==> src/rtl/fetch_ctrl.sv <==
// Instruction fetch controller: drives the PC and instruction-memory request,
// fills the IF/ID register, buffers a word returned under stall, redirects on branches.
module fetch_ctrl #(
    parameter logic [31:0] RESET_PC = 32'h0000_0000,
    parameter int unsigned TIMEOUT  = 16
) (
    input  logic        clk,
    input  logic        rst_n,
    input  logic        stall,
    input  logic        branch_taken,
    input  logic [31:0] branch_target,
    input  logic        imem_ready,
    input  logic [31:0] imem_rdata,
    output logic        imem_req,
    output logic [31:0] imem_addr,
    output logic [31:0] pc_out,
    output logic        ifid_valid,
    output logic [31:0] ifid_instr,
    output logic [31:0] ifid_pc,
    output logic        misalign,
    output logic        imem_timeout
);

    localparam int unsigned XLEN   = 32;
    localparam int unsigned WAIT_W = 8;
    localparam logic [XLEN-1:0]   PC_STEP   = XLEN'(4);
    localparam logic [XLEN-1:0]   ALIGN_MSK = ~XLEN'(3);
    localparam logic [WAIT_W-1:0] WAIT_MAX  = '1;
    localparam logic [WAIT_W-1:0] WAIT_LIM  = WAIT_W'(TIMEOUT);

    typedef enum logic [1:0] {
        IDLE  = 2'd0,
        FETCH = 2'd1,
        HOLD  = 2'd2
    } state_t;

    state_t            state;
    state_t            state_next;
    logic              armed;
    logic [XLEN-1:0]   pc_next;
    logic [XLEN-1:0]   pc_inc;
    logic              ifid_valid_next;
    logic [XLEN-1:0]   ifid_instr_next;
    logic [XLEN-1:0]   ifid_pc_next;
    logic [XLEN-1:0]   buf_instr;
    logic [XLEN-1:0]   buf_instr_next;
    logic [XLEN-1:0]   buf_pc;
    logic [XLEN-1:0]   buf_pc_next;
    logic [WAIT_W-1:0] wait_cnt;
    logic [WAIT_W-1:0] wait_next;
    logic              misalign_next;
    logic              timeout_next;
    logic              br_accept;

    assign imem_addr = pc_out;
    assign pc_inc    = pc_out + PC_STEP;
    assign br_accept = branch_taken && (state != IDLE);

    // Next-state and datapath decode; branch redirect outranks stall and memory return.
    always_comb begin
        state_next      = state;
        pc_next         = pc_out;
        ifid_valid_next = ifid_valid;
        ifid_instr_next = ifid_instr;
        ifid_pc_next    = ifid_pc;
        buf_instr_next  = buf_instr;
        buf_pc_next     = buf_pc;
        wait_next       = wait_cnt;
        misalign_next   = 1'b0;
        timeout_next    = imem_timeout || (wait_cnt >= WAIT_LIM);

        if (br_accept) begin
            state_next      = FETCH;
            pc_next         = branch_target & ALIGN_MSK;
            ifid_valid_next = 1'b0;
            buf_instr_next  = '0;
            buf_pc_next     = '0;
            wait_next       = '0;
            misalign_next   = |branch_target[1:0];
        end else begin
            case (state)
                IDLE: begin
                    if (armed) begin
                        state_next = FETCH;
                    end
                end
                FETCH: begin
                    if (imem_ready) begin
                        wait_next = '0;
                        if (!stall) begin
                            ifid_valid_next = 1'b1;
                            ifid_instr_next = imem_rdata;
                            ifid_pc_next    = pc_out;
                            pc_next         = pc_inc;
                        end else begin
                            buf_instr_next = imem_rdata;
                            buf_pc_next    = pc_out;
                            state_next     = HOLD;
                        end
                    end else begin
                        if (wait_cnt != WAIT_MAX) begin
                            wait_next = wait_cnt + WAIT_W'(1);
                        end
                        if (!stall) begin
                            ifid_valid_next = 1'b0;
                        end
                    end
                end
                HOLD: begin
                    if (!stall) begin
                        ifid_valid_next = 1'b1;
                        ifid_instr_next = buf_instr;
                        ifid_pc_next    = buf_pc;
                        pc_next         = pc_inc;
                        state_next      = FETCH;
                    end
                end
                default: begin
                    state_next = IDLE;
                end
            endcase
        end
    end

    // State register; armed keeps IDLE for one full cycle after reset release.
    always_ff @(posedge clk or negedge rst_n) begin
        if (!rst_n) begin
            state    <= IDLE;
            armed    <= 1'b0;
            imem_req <= 1'b0;
        end else begin
            state    <= state_next;
            armed    <= 1'b1;
            imem_req <= (state_next == FETCH);
        end
    end

    // Datapath registers.
    always_ff @(posedge clk or negedge rst_n) begin
        if (!rst_n) begin
            pc_out       <= RESET_PC & ALIGN_MSK;
            ifid_valid   <= 1'b0;
            ifid_instr   <= '0;
            ifid_pc      <= '0;
            buf_instr    <= '0;
            buf_pc       <= '0;
            wait_cnt     <= '0;
            misalign     <= 1'b0;
            imem_timeout <= 1'b0;
        end else begin
            pc_out       <= pc_next;
            ifid_valid   <= ifid_valid_next;
            ifid_instr   <= ifid_instr_next;
            ifid_pc      <= ifid_pc_next;
            buf_instr    <= buf_instr_next;
            buf_pc       <= buf_pc_next;
            wait_cnt     <= wait_next;
            misalign     <= misalign_next;
            imem_timeout <= timeout_next;
        end
    end

endmodule

==> config.mk <==
export PLATFORM = asap7
export DESIGN_NAME = fetch_ctrl
export DESIGN_NICKNAME = d
export VERILOG_FILES = /design/src/rtl/fetch_ctrl.sv
export SDC_FILE = /design/constraint.sdc
export NUM_CORES = 1
export LEC_CHECK = 0
export ABC_AREA = 1
export ABC_CLOCK_PERIOD_IN_PS = 650
export BUFFER_PORTS_ARGS = -buffer_cell BUFx2_ASAP7_75t_R
export CORE_UTILIZATION = 30
export CORNER = BC
export DETAILED_ROUTE_END_ITERATION = 12
export PLACE_DENSITY_LB_ADDON = 0.3
export SLEW_MARGIN = 30
export SYNTH_ARGS = -nofsm -noshare
export SYNTH_HDL_FRONTEND = slang
export SYNTH_SLANG_ARGS = --single-unit
==> constraint.sdc <==
# times in ps, capacitances in fF
create_clock -name clk -period 650 [get_ports clk]
set_input_delay 65 -clock clk [delete_from_list [all_inputs] [get_ports clk]]
set_output_delay 65 -clock clk [all_outputs]
set_load 2 [all_outputs]
# Word-level counts from Yosys, hierarchy flattened
# Cells that the tools add are included.
dict set report totals {
  wordCells 77
  out_inout_bits 132
  reg_bits 175
  in_bits 69
}
dict set report classes {
  n_mux 36
  order_cmp 1
  n_reduce_logical 16
  eq_ne 9
  addsub 2
  n_bitwise 1
}
# operator n
set op_table {}
lappend op_table {{$mux 32} 17}
lappend op_table {{$pmux 32 s2} 3}
lappend op_table {{$add 32x3->32 const B} 1}
lappend op_table {{$mux 8} 4}
lappend op_table {{$mux 2} 5}
lappend op_table {{$reduce_bool 2->1} 5}
lappend op_table {{$add 8x1->8 const B} 1}
lappend op_table {{$ge 8x5->1 const B} 1}
lappend op_table {{$ne 8x8->1 const B} 1}
lappend op_table {{$ne 2x2->1 const B} 3}
lappend op_table {{$pmux 2 s3} 1}
lappend op_table {{$reduce_and 2->1} 3}
lappend op_table {{$reduce_bool 3->1} 2}
lappend op_table {{$mux 1} 5}
lappend op_table {{$reduce_and 5->1} 1}
lappend op_table {{$eq 2x1->1 const B} 2}
lappend op_table {{$ne 4x4->1 const B} 1}
lappend op_table {{$ne 3x3->1 const B} 1}
lappend op_table {{$reduce_and 3->1} 1}
lappend op_table {{$eq 2x2->1 const B} 1}
lappend op_table {{$logic_not 2->1} 1}
lappend op_table {{$pmux 1 s2} 1}
lappend op_table {{$reduce_or 2->1} 1}
lappend op_table {{$logic_and 1x1->1} 1}
lappend op_table {{2 further kinds} 2}

# Logic depth before layout (Yosys ltp)
# Gate-level depths: netlist (run 1).
dict set report logic_depth {
  depth_word 5
  mapped_depth 10
  mapped_depth_nobuf 8
}

# Worst setup path before layout (run 1)
# OpenSTA, ideal clock, no wires.
dict set report synth_timing {
  path_type {input-to-reg}
  from {in branch_taken}
  to {reg pc_out[10] (netlist: imem_addr[10])}
  slack_ps 419.8
  arrival_time_ps 215.2
  cell_stages 9
  path_cell_list {BUFx3 INVx1 NAND2x1 NAND2x1 NAND2x2 NAND2x2 BUFx3 NOR2x1 AOI21x1}
}
dict set report synth_via {
  elab_chain_cells 3
  elab_cells_between_ends 5
}
# element line
set synth_rtl {}
lappend synth_rtl {{start, declared} 10} ;# input logic branch_taken,
lappend synth_rtl {{$logic_and 1x1->1 (*)} 57} ;# assign br_accept = branch_taken && (state != IDLE);
lappend synth_rtl {{$ne 3x3->1 (no line) or $reduce_bool 3->1 (tied branches)} --}
lappend synth_rtl {{$reduce_and 2->1 (no line)} --}
lappend synth_rtl {{end signal, assigned} 141} ;# pc_out <= RESET_PC & ALIGN_MSK;
lappend synth_rtl {{end signal, assigned} 151} ;# pc_out <= pc_next;
lappend synth_rtl {{end, declared} 16} ;# output logic [31:0] pc_out,
# Mark *: on every way between the ends. The rest lies on a longest branch, timed or not.
# A chain may end at the register's enable or synchronous reset.

# Worst setup path after layout (run 1)
dict set report layout_timing {
  from {reg state[0]}
  to {reg pc_out[4] (netlist: imem_addr[4])}
}
dict set report layout_via {
  elab_chain_cells 4
  elab_cells_between_ends 9
}
# element line
set layout_rtl {}
lappend layout_rtl {{start, declared} 37} ;# state_t state;
lappend layout_rtl {{start signal, assigned} 132} ;# state <= state_next;
lappend layout_rtl {{$reduce_bool 2->1} 57}
lappend layout_rtl {{$logic_and 1x1->1} 57}
lappend layout_rtl {{$ne 3x3->1 (no line) or $reduce_bool 3->1 (tied branches)} --}
lappend layout_rtl {{$reduce_and 2->1 (no line)} --}
# Several ways; a longest one is shown, not always the timed one.

==> qor.yml, run 1 <==
drt:
  num_vias: 10900
  dr.pass1.iters: 4
  ant_nets: 0
  drt-initial-drc-count: 202
  vias_per_cell: 6.61
  wl_m4_um: 285
  wl_per_cell_um: 2.22
  m2_length_um: 1510
  drc: 0
  drt_wl_total_um: 3650
  m3WireLength_um: 1670
sta:
  rsz0062_at_grt: "no"
  hold_violations: 0
  slew_headroom_pct: 33.6
  setup_viol: 0
  fin_crit_ps: 480
  fin_worst_skew_ps: 5.83
  fin_setup_tns_ps: 0
  slew_violations: 0
  fmax_mhz: 2080
  worstMarginPinSlew_ps: 212
  final.period_utilization_pct: 73.9
place:
  hpwl_um: 2670
  gp_congestion: 0.545
  placed_cells: 1613
  portBuffers: 194
floorplanning:
  initial_core_util_pct: 30.2
  fp.dieH_um: 24.2
  core_um2: 491
  rows: 82
  io_pins: 201
  die_area_um2: 588
  fp.dieW_um: 24.2
cts:
  cts_htree_levels: 4
  cts_made_buffers: 17
  postCtsSetupRepairBufs: 0
  cts_resized: 0
  clockBufferDepth: 2
  cts_root_buf: "BUFx8"
  cts_tree: "built"
  clock_latency_ps: 62
  path_clk_slew_ps: 11
  clock-sinks: 168
  ctsHoldBuffers: 0
setup_path:
  cp_top_family: "simple AND/OR/NAND/NOR gates"
  crit_fanout: 95
  startpoint_type: "register"
  end_kind: "register"
  worst-setup-path-type: "reg2reg"
  r2r_start: "state[0]"
  slowest_stage: "DFFASRHQNx1"
  path_cells: "NAND2x2 -> NAND2x2 -> BUFx6f -> NAND2x2 -> NAND2x2 -> INVx2 -> OAI21x1 -> AOI22x1"
  r2r_end: "imem_addr[4]"
  reg2reg_slack_ps: 170
  slowest_delay_ps: 107
  rr_worst_depth: 8
  cp.required_ps: 694
  path_buf_inv: 2
  arrival_ps: 524
  cpMostUsedCell: "NAND2x2"
finish:
  utilization_pct: 35.8
  diodes: 0
  drive_above_1_share_pct: 21.8
  syn_to_final_growth_pct: 18.4
  final_cells: 1645
  fin_nets: 1537
power:
  ir_drop_mv: 4.30
  p_leak_nw: 83.0
  power_density_nw_per_um2: 13600
synth:
  synth-simple-area-share_pct: 26.9
  synthArstFlopShare_pct: 100
  synth-compound-area-share_pct: 19.2
  synthCells: 1184
  synth_xor_area_share_pct: 0
  synth-warning-count: 1
  seq_area_frac_synth_pct: 42.9
  synth-seq-cells: 168
  syn-cell-area_um2: 149
  synth.avg_cell_area_um2: 0.125
  synthAdderAreaFrac_pct: 0
  synth_comb_area_leader: "simple AND/OR/NAND/NOR gates"
  synthDistinctLibCells: 32
  yosys_most_used_dff: "DFFASRHQNx1"
grt:
  grt_pass1_wl_um: 5520
  grt_pass1_vias: 9932
  gr-total-overflow: 0
  groute.usage.overall_pct: 7.54
  grt_max_degree: 125
worst_hold_path:
  min_path_type: "in2async"
run:
  maxCapViolations: 0
run_status:
  status: "finished clean"
## through the flow
stage	total power (W)	worst slack, ps	cell area, µm²	hold WS (ps)
2_1_floorplan	0.00168	420	156	39.5
3_3_place_gp	0.00192	203	168	41.0
3_5_place_dp	0.00193	195	168	40.8
4_1_cts	0.00242	192	176	9.12
5_1_grt	0.00249	157	176	11.5
6_report	0.00240	170	176	11.8
## placed cells by master (no fill, tap or decap), types with 2 or more instances in the layout
master / netlist / layout
AND2x2: 61 / 61
AND3x1: 77 / 77
AND4x1: 2 / 2
AO21x1: 183 / 183
AO22x1: 17 / 17
AOI21x1: 50 / 50
AOI22x1: 13 / 13
BUFx12: 0 / 4
BUFx16f: 0 / 16
BUFx2: 102 / 194
BUFx3: 5 / 4
BUFx6f: 2 / 4
BUFx8: 0 / 3
CKINVDCx5p33: 0 / 2
DFFASRHQNx1: 168 / 168
INVx1: 178 / 178
INVx2: 2 / 2
INVx4: 1 / 3
INVx5: 0 / 3
NAND2x1: 93 / 93
NAND2x2: 5 / 5
NAND3x1: 14 / 14
NOR2x1: 173 / 172
NOR2x2: 1 / 2
NOR3x1: 3 / 3
OA211x2: 3 / 3
OA21x2: 13 / 13
OAI21x1: 5 / 5
OR2x2: 2 / 2
OR3x1: 2 / 2
OR4x1: 3 / 3
TIEHIx1: 1 / 169
TIELOx1: 1 / 6
## cell usage after synthesis, types with 2 or more instances
master	number	share of area, %
AND2x2	61	3.6
AOI21x1	50	3.9
AO21x1	183	11
AND4x1	2	0.14
OR3x1	2	0.12
AO22x1	17	1.5
NAND2x1	93	5.5
NOR3x1	3	0.32
NAND3x1	14	1.5
BUFx3	5	0.29
DFFASRHQNx1	168	43
INVx1	178	5.2
NOR2x1	173	10
AND3x1	77	4.5
INVx2	2	0.079
OAI21x1	5	0.39
OR2x2	2	0.12
OR4x1	3	0.21
AOI22x1	13	1.3
OA21x2	13	0.89
NAND2x2	5	0.49
OA211x2	3	0.24
BUFx2	102	5.0
BUFx6f	2	0.20
## cell type report
| cell class | count | area, µm² |
|---|---|---|
| Clock buffer | 24 | 6.66 |
| Fill cell | 2440 | 315 |
| Inverter | 181 | 7.99 |
| Tap cell | 164 | 4.78 |
| Multi-Input combinational cell | 723 | 68.5 |
| Tie cell | 175 | 7.65 |
| Clock inverter | 8 | 1.47 |
| Timing Repair Buffer | 202 | 15.1 |
| Sequential cell | 168 | 63.7 |
## registers in the layout, summed over array words and instances, names as in the netlist
register      count
buf_instr        32
ifid_instr       32
ifid_valid        1
wait_cnt          8
misalign          1
ifid_pc          30
armed             1
imem_addr        30
state             2
buf_pc           30
imem_timeout      1
## kinds of logic after synthesis
| group | count (synthesis) |
|---|---|
| buffers and inverters | 291 |
| other | 2 |
| AO/OA/AOI/OAI | 286 |
| AND/OR/NAND/NOR | 437 |
| flip-flops | 168 |
## report_power, final
part | total (W) | switching (W) | internal [W]
combinational | 0.00115 | 0.000643 | 0.000511
clock | 0.000483 | 0.000182 | 0.000301
sequential | 0.000761 | 0.000173 | 0.000588
total | 0.00240 | 0.000998 | 0.00140
## worst reg2reg max path, delay by kind of cell, from the launching register on
kind,cells,stage delay (ps)
AND/OR/NAND/NOR,4,198
buffers and inverters,2,126
flip-flops,1,107
AO/OA/AOI/OAI,2,32
## how the worst max path moves through the flow
| stage | startpoint | to | slack (ps) | cells after the start |
|---|---|---|---|---|
| after detailed placement | state[0] | imem_addr[4] | 195 | 8 |
| after floorplan | branch_taken | imem_addr[10] | 420 | 9 |
| final | state[0] | imem_addr[4] | 170 | 8 |
| after CTS | state[0] | imem_addr[4] | 192 | 8 |
| after global routing | state[0] | imem_addr[4] | 157 | 8 |
| after global placement | state[0] | imem_addr[4] | 203 | 8 |
## per-layer routing
metal  vias to the layer above  share of wire, %  track usage [%]
M3                         584                46             14.2
M4                         150               7.8             2.05
M1                        4093                 -                -
M5                           0               5.0             2.88
M2                        6054                41             18.0
M7                           -                 0                0
M6                           0                 0                0
No activity file was read; power rests on OpenSTA's default activity.
==> run 2: changes to the inputs <==
ABC_CLOCK_PERIOD_IN_PS = 505   (was 650)
clock period = 505 ps   (was 650 ps; I/O delays follow)
==> qor.yml, run 2 (synthesis gave the netlist of run 1 again) <==
floorplanning:
  rows: 82  # unchanged
  fp.dieH_um: 24.2  # unchanged
  die_area_um2: 588  # unchanged
  initial_core_util_pct: 30.2  # unchanged
  core_um2: 491  # unchanged
  io_pins: 201  # unchanged
  fp.dieW_um: 24.2  # unchanged
drt:
  m2_length_um: 1590  # +5.2%
  num_vias: 10900  # +0.19%
  drt_wl_total_um: 3720  # +1.9%
  m3WireLength_um: 1730  # +3.7%
  wl_per_cell_um: 2.23  # +0.64%
  ant_nets: 0  # unchanged
  dr.pass1.iters: 4  # unchanged
  drt-initial-drc-count: 233  # +15%
  drc: 0  # unchanged
  wl_m4_um: 258  # -9.5%
  vias_per_cell: 6.54  # -1.1%
cts:
  cts_htree_levels: 4  # unchanged
  cts_made_buffers: 17  # unchanged
  path_clk_slew_ps: 11  # about the same
  clock_latency_ps: 68  # +6 ps
  cts_root_buf: "BUFx8"
  cts_tree: "built"
  clockBufferDepth: 2  # unchanged
  clock-sinks: 168  # unchanged
power:
  p_leak_nw: 83.5  # +0.52%
  switchingPower_w: 0.00129  # +30%
  pwr-share-seq_pct: 31.6  # about the same
  pwr-share-clk_pct: 19.3  # -0.8 points
  power_density_nw_per_um2: 17300  # +27%
  p_comb_share_pct: 49.1  # +1.0 points
  ir_drop_mv: 4.77  # +11%
  p_sw_share_pct: 42.3  # +0.67 points
  p_int_w: 0.00177  # +26%
sta:
  fin_worst_skew_ps: 8.87  # +3.04 ps
  rsz0062_at_grt: "no"
  setup_viol: 0  # unchanged
  fmax_mhz: 2370  # +14%
  fin_setup_tns_ps: 0  # unchanged
  final.period_utilization_pct: 83.6  # +9.8 points
  hold_violations: 0  # unchanged
  hold_slack_ps: 2.99  # -8.82 ps
  worstMarginPinSlew_ps: 198  # -14.3 ps
  slew_violations: 0  # unchanged
  slew_headroom_pct: 38.1  # +4.5 points
  fin_crit_ps: 422  # -57.7 ps
setup_path:
  startpoint_type: "register"
  reg2reg_slack_ps: 83  # -87 ps
  arrival_ps: 466  # -58 ps
  path_buf_inv: 2  # unchanged
  cpMostUsedCell: "NAND2x2"
  rr_worst_depth: 8  # unchanged
  path_cells: "BUFx3 -> NAND2x2 -> NAND2x2 -> NAND2x2 -> NAND2x2 -> INVx2 -> OA21x2 -> AOI21x1"
  cp-startpoint: "state[0]"
  cp-endpoint: "imem_addr[13]"
  cp.depth: 8  # unchanged
  r2r_end: "imem_addr[13]"
  cp.required_ps: 549  # -145 ps
  cp_top_family: "simple AND/OR/NAND/NOR gates"
  worst-setup-path-type: "reg2reg"
  r2r_start: "state[0]"
  end_kind: "register"
  slowest_delay_ps: 79  # -29 ps
  crit_fanout: 47  # -51%
  slowest_stage: "NAND2x2"
grt:
  grt_max_degree: 78  # -38%
  grt_pass1_vias: 9917  # -0.15%
  grt_pass1_wl_um: 5650  # +2.3%
  gr-total-overflow: 0  # unchanged
  groute.usage.overall_pct: 7.72  # +0.18 points
run_status:
  status: "finished clean"
finish:
  drive_above_1_share_pct: 22.9  # +1.1 points
  layout_commonest_cell: "BUFx2"
  fillers: 2496  # +2.3%
  reg_top3: "buf_instr: 32 flops, ifid_instr: 32 flops"
  syn_to_final_growth_pct: 19.3
  most-common-layout-cells: "213 x BUFx2, 183 x AO21x1, 178 x INVx1"
  fin_nets: 1560  # +1.5%
  diodes: 0  # unchanged
run:
  maxCapViolations: 0  # unchanged
place:
  gp_congestion: 0.553  # +1.4%
  portBuffers: 194  # unchanged
  hpwl_um: 2730  # +2.2%
worst_hold_path:
  min_path_type: "in2reg"
run 2: cell types whose count changed in the layout (fill, tap and decap cells not counted), moves of 2 or more:
cell / previous run / this run
BUFx3: 4 / 9
BUFx6f: 4 / 2
INVx3: 0 / 2
CKINVDCx5p33: 2 / 4
BUFx2: 194 / 213
BUFx12: 4 / 2
run 2: layer usage:
| metal | vias to the layer above | part of all wire [%] | GRT usage (%) |
|---|---|---|---|
| M7 | - | 0 | 0 |
| M1 | 4137 | - | - |
| M3 | 576 | 47 | 14.6 |
| M2 | 6041 | 43 | 18.9 |
| M4 | 148 | 6.9 | 2.03 |
| M5 | 0 | 3.8 | 2.36 |
| M6 | 0 | 0 | 0 |
run 2: worst min-delay path by stage:
stage                      start  depth (start not counted)            end  slack, ps
6_report       branch_target[16]                          3  imem_addr[16]          3
5_1_grt        branch_target[16]                          3  imem_addr[16]          1
4_1_cts           imem_rdata[15]                          2  buf_instr[15]        0.3
3_5_place_dp           buf_pc[3]                          1      buf_pc[3]         43
3_3_place_gp         wait_cnt[7]                          1    wait_cnt[7]         43
2_1_floorplan              rst_n                          0          armed         34
run 2: cell type report:
cell class / count / area, µm² / share of cell area, %
multi-input cells: 723 / 68.5 / 38.7
flip-flops and latches: 168 / 63.7 / 36.0
repair buffers: 225 / 16.7 / 9.43
inverters: 181 / 7.99 / 4.51
tie cells: 175 / 7.65 / 4.32
clock buffers: 20 / 5.95 / 3.36
well taps: 164 / 4.78 / 2.70
clock inverters: 10 / 1.82 / 1.03
run 2: worst register-to-register path: stages (launching register included):
cell and delay, ps:
DFFASRHQNx1 39, BUFx3 37, NAND2x2 28, NAND2x2 68, NAND2x2 61, NAND2x2 80
INVx2 58, OA21x2 26, AOI21x1 9
run 2: power groups by stage:
stage                     logic, W  registers, W  clock network (W)
after global placement     0.00150      0.000974                  0
final                      0.00150      0.000966           0.000592
after CTS                  0.00151      0.000966           0.000597
after floorplan            0.00126      0.000904                  0
after global routing       0.00158      0.000980           0.000615
after detailed placement   0.00151      0.000974                  0
run 2: through the flow:
stage | utilization [%] | setup WS (ps) | cells | instance area, µm² | total power (W)
after CTS | 36.0 | 101 | 1660 | 177 | 0.00308
after detailed placement | 34.2 | 105 | 1616 | 168 | 0.00248
after global placement | 34.2 | 103 | 1616 | 168 | 0.00247
after global routing | 36.0 | 68.6 | 1666 | 177 | 0.00318
final | 36.0 | 82.7 | 1666 | 177 | 0.00306
after floorplan | - | 285 | 1357 | 156 | 0.00217
run 2: timing repair:
action | CTS | global route
endpoints found under the hold margin | 15 | 6
setup buffers | 0 | 0
hold buffers | 14 | 6
resized for setup | 0 | 0
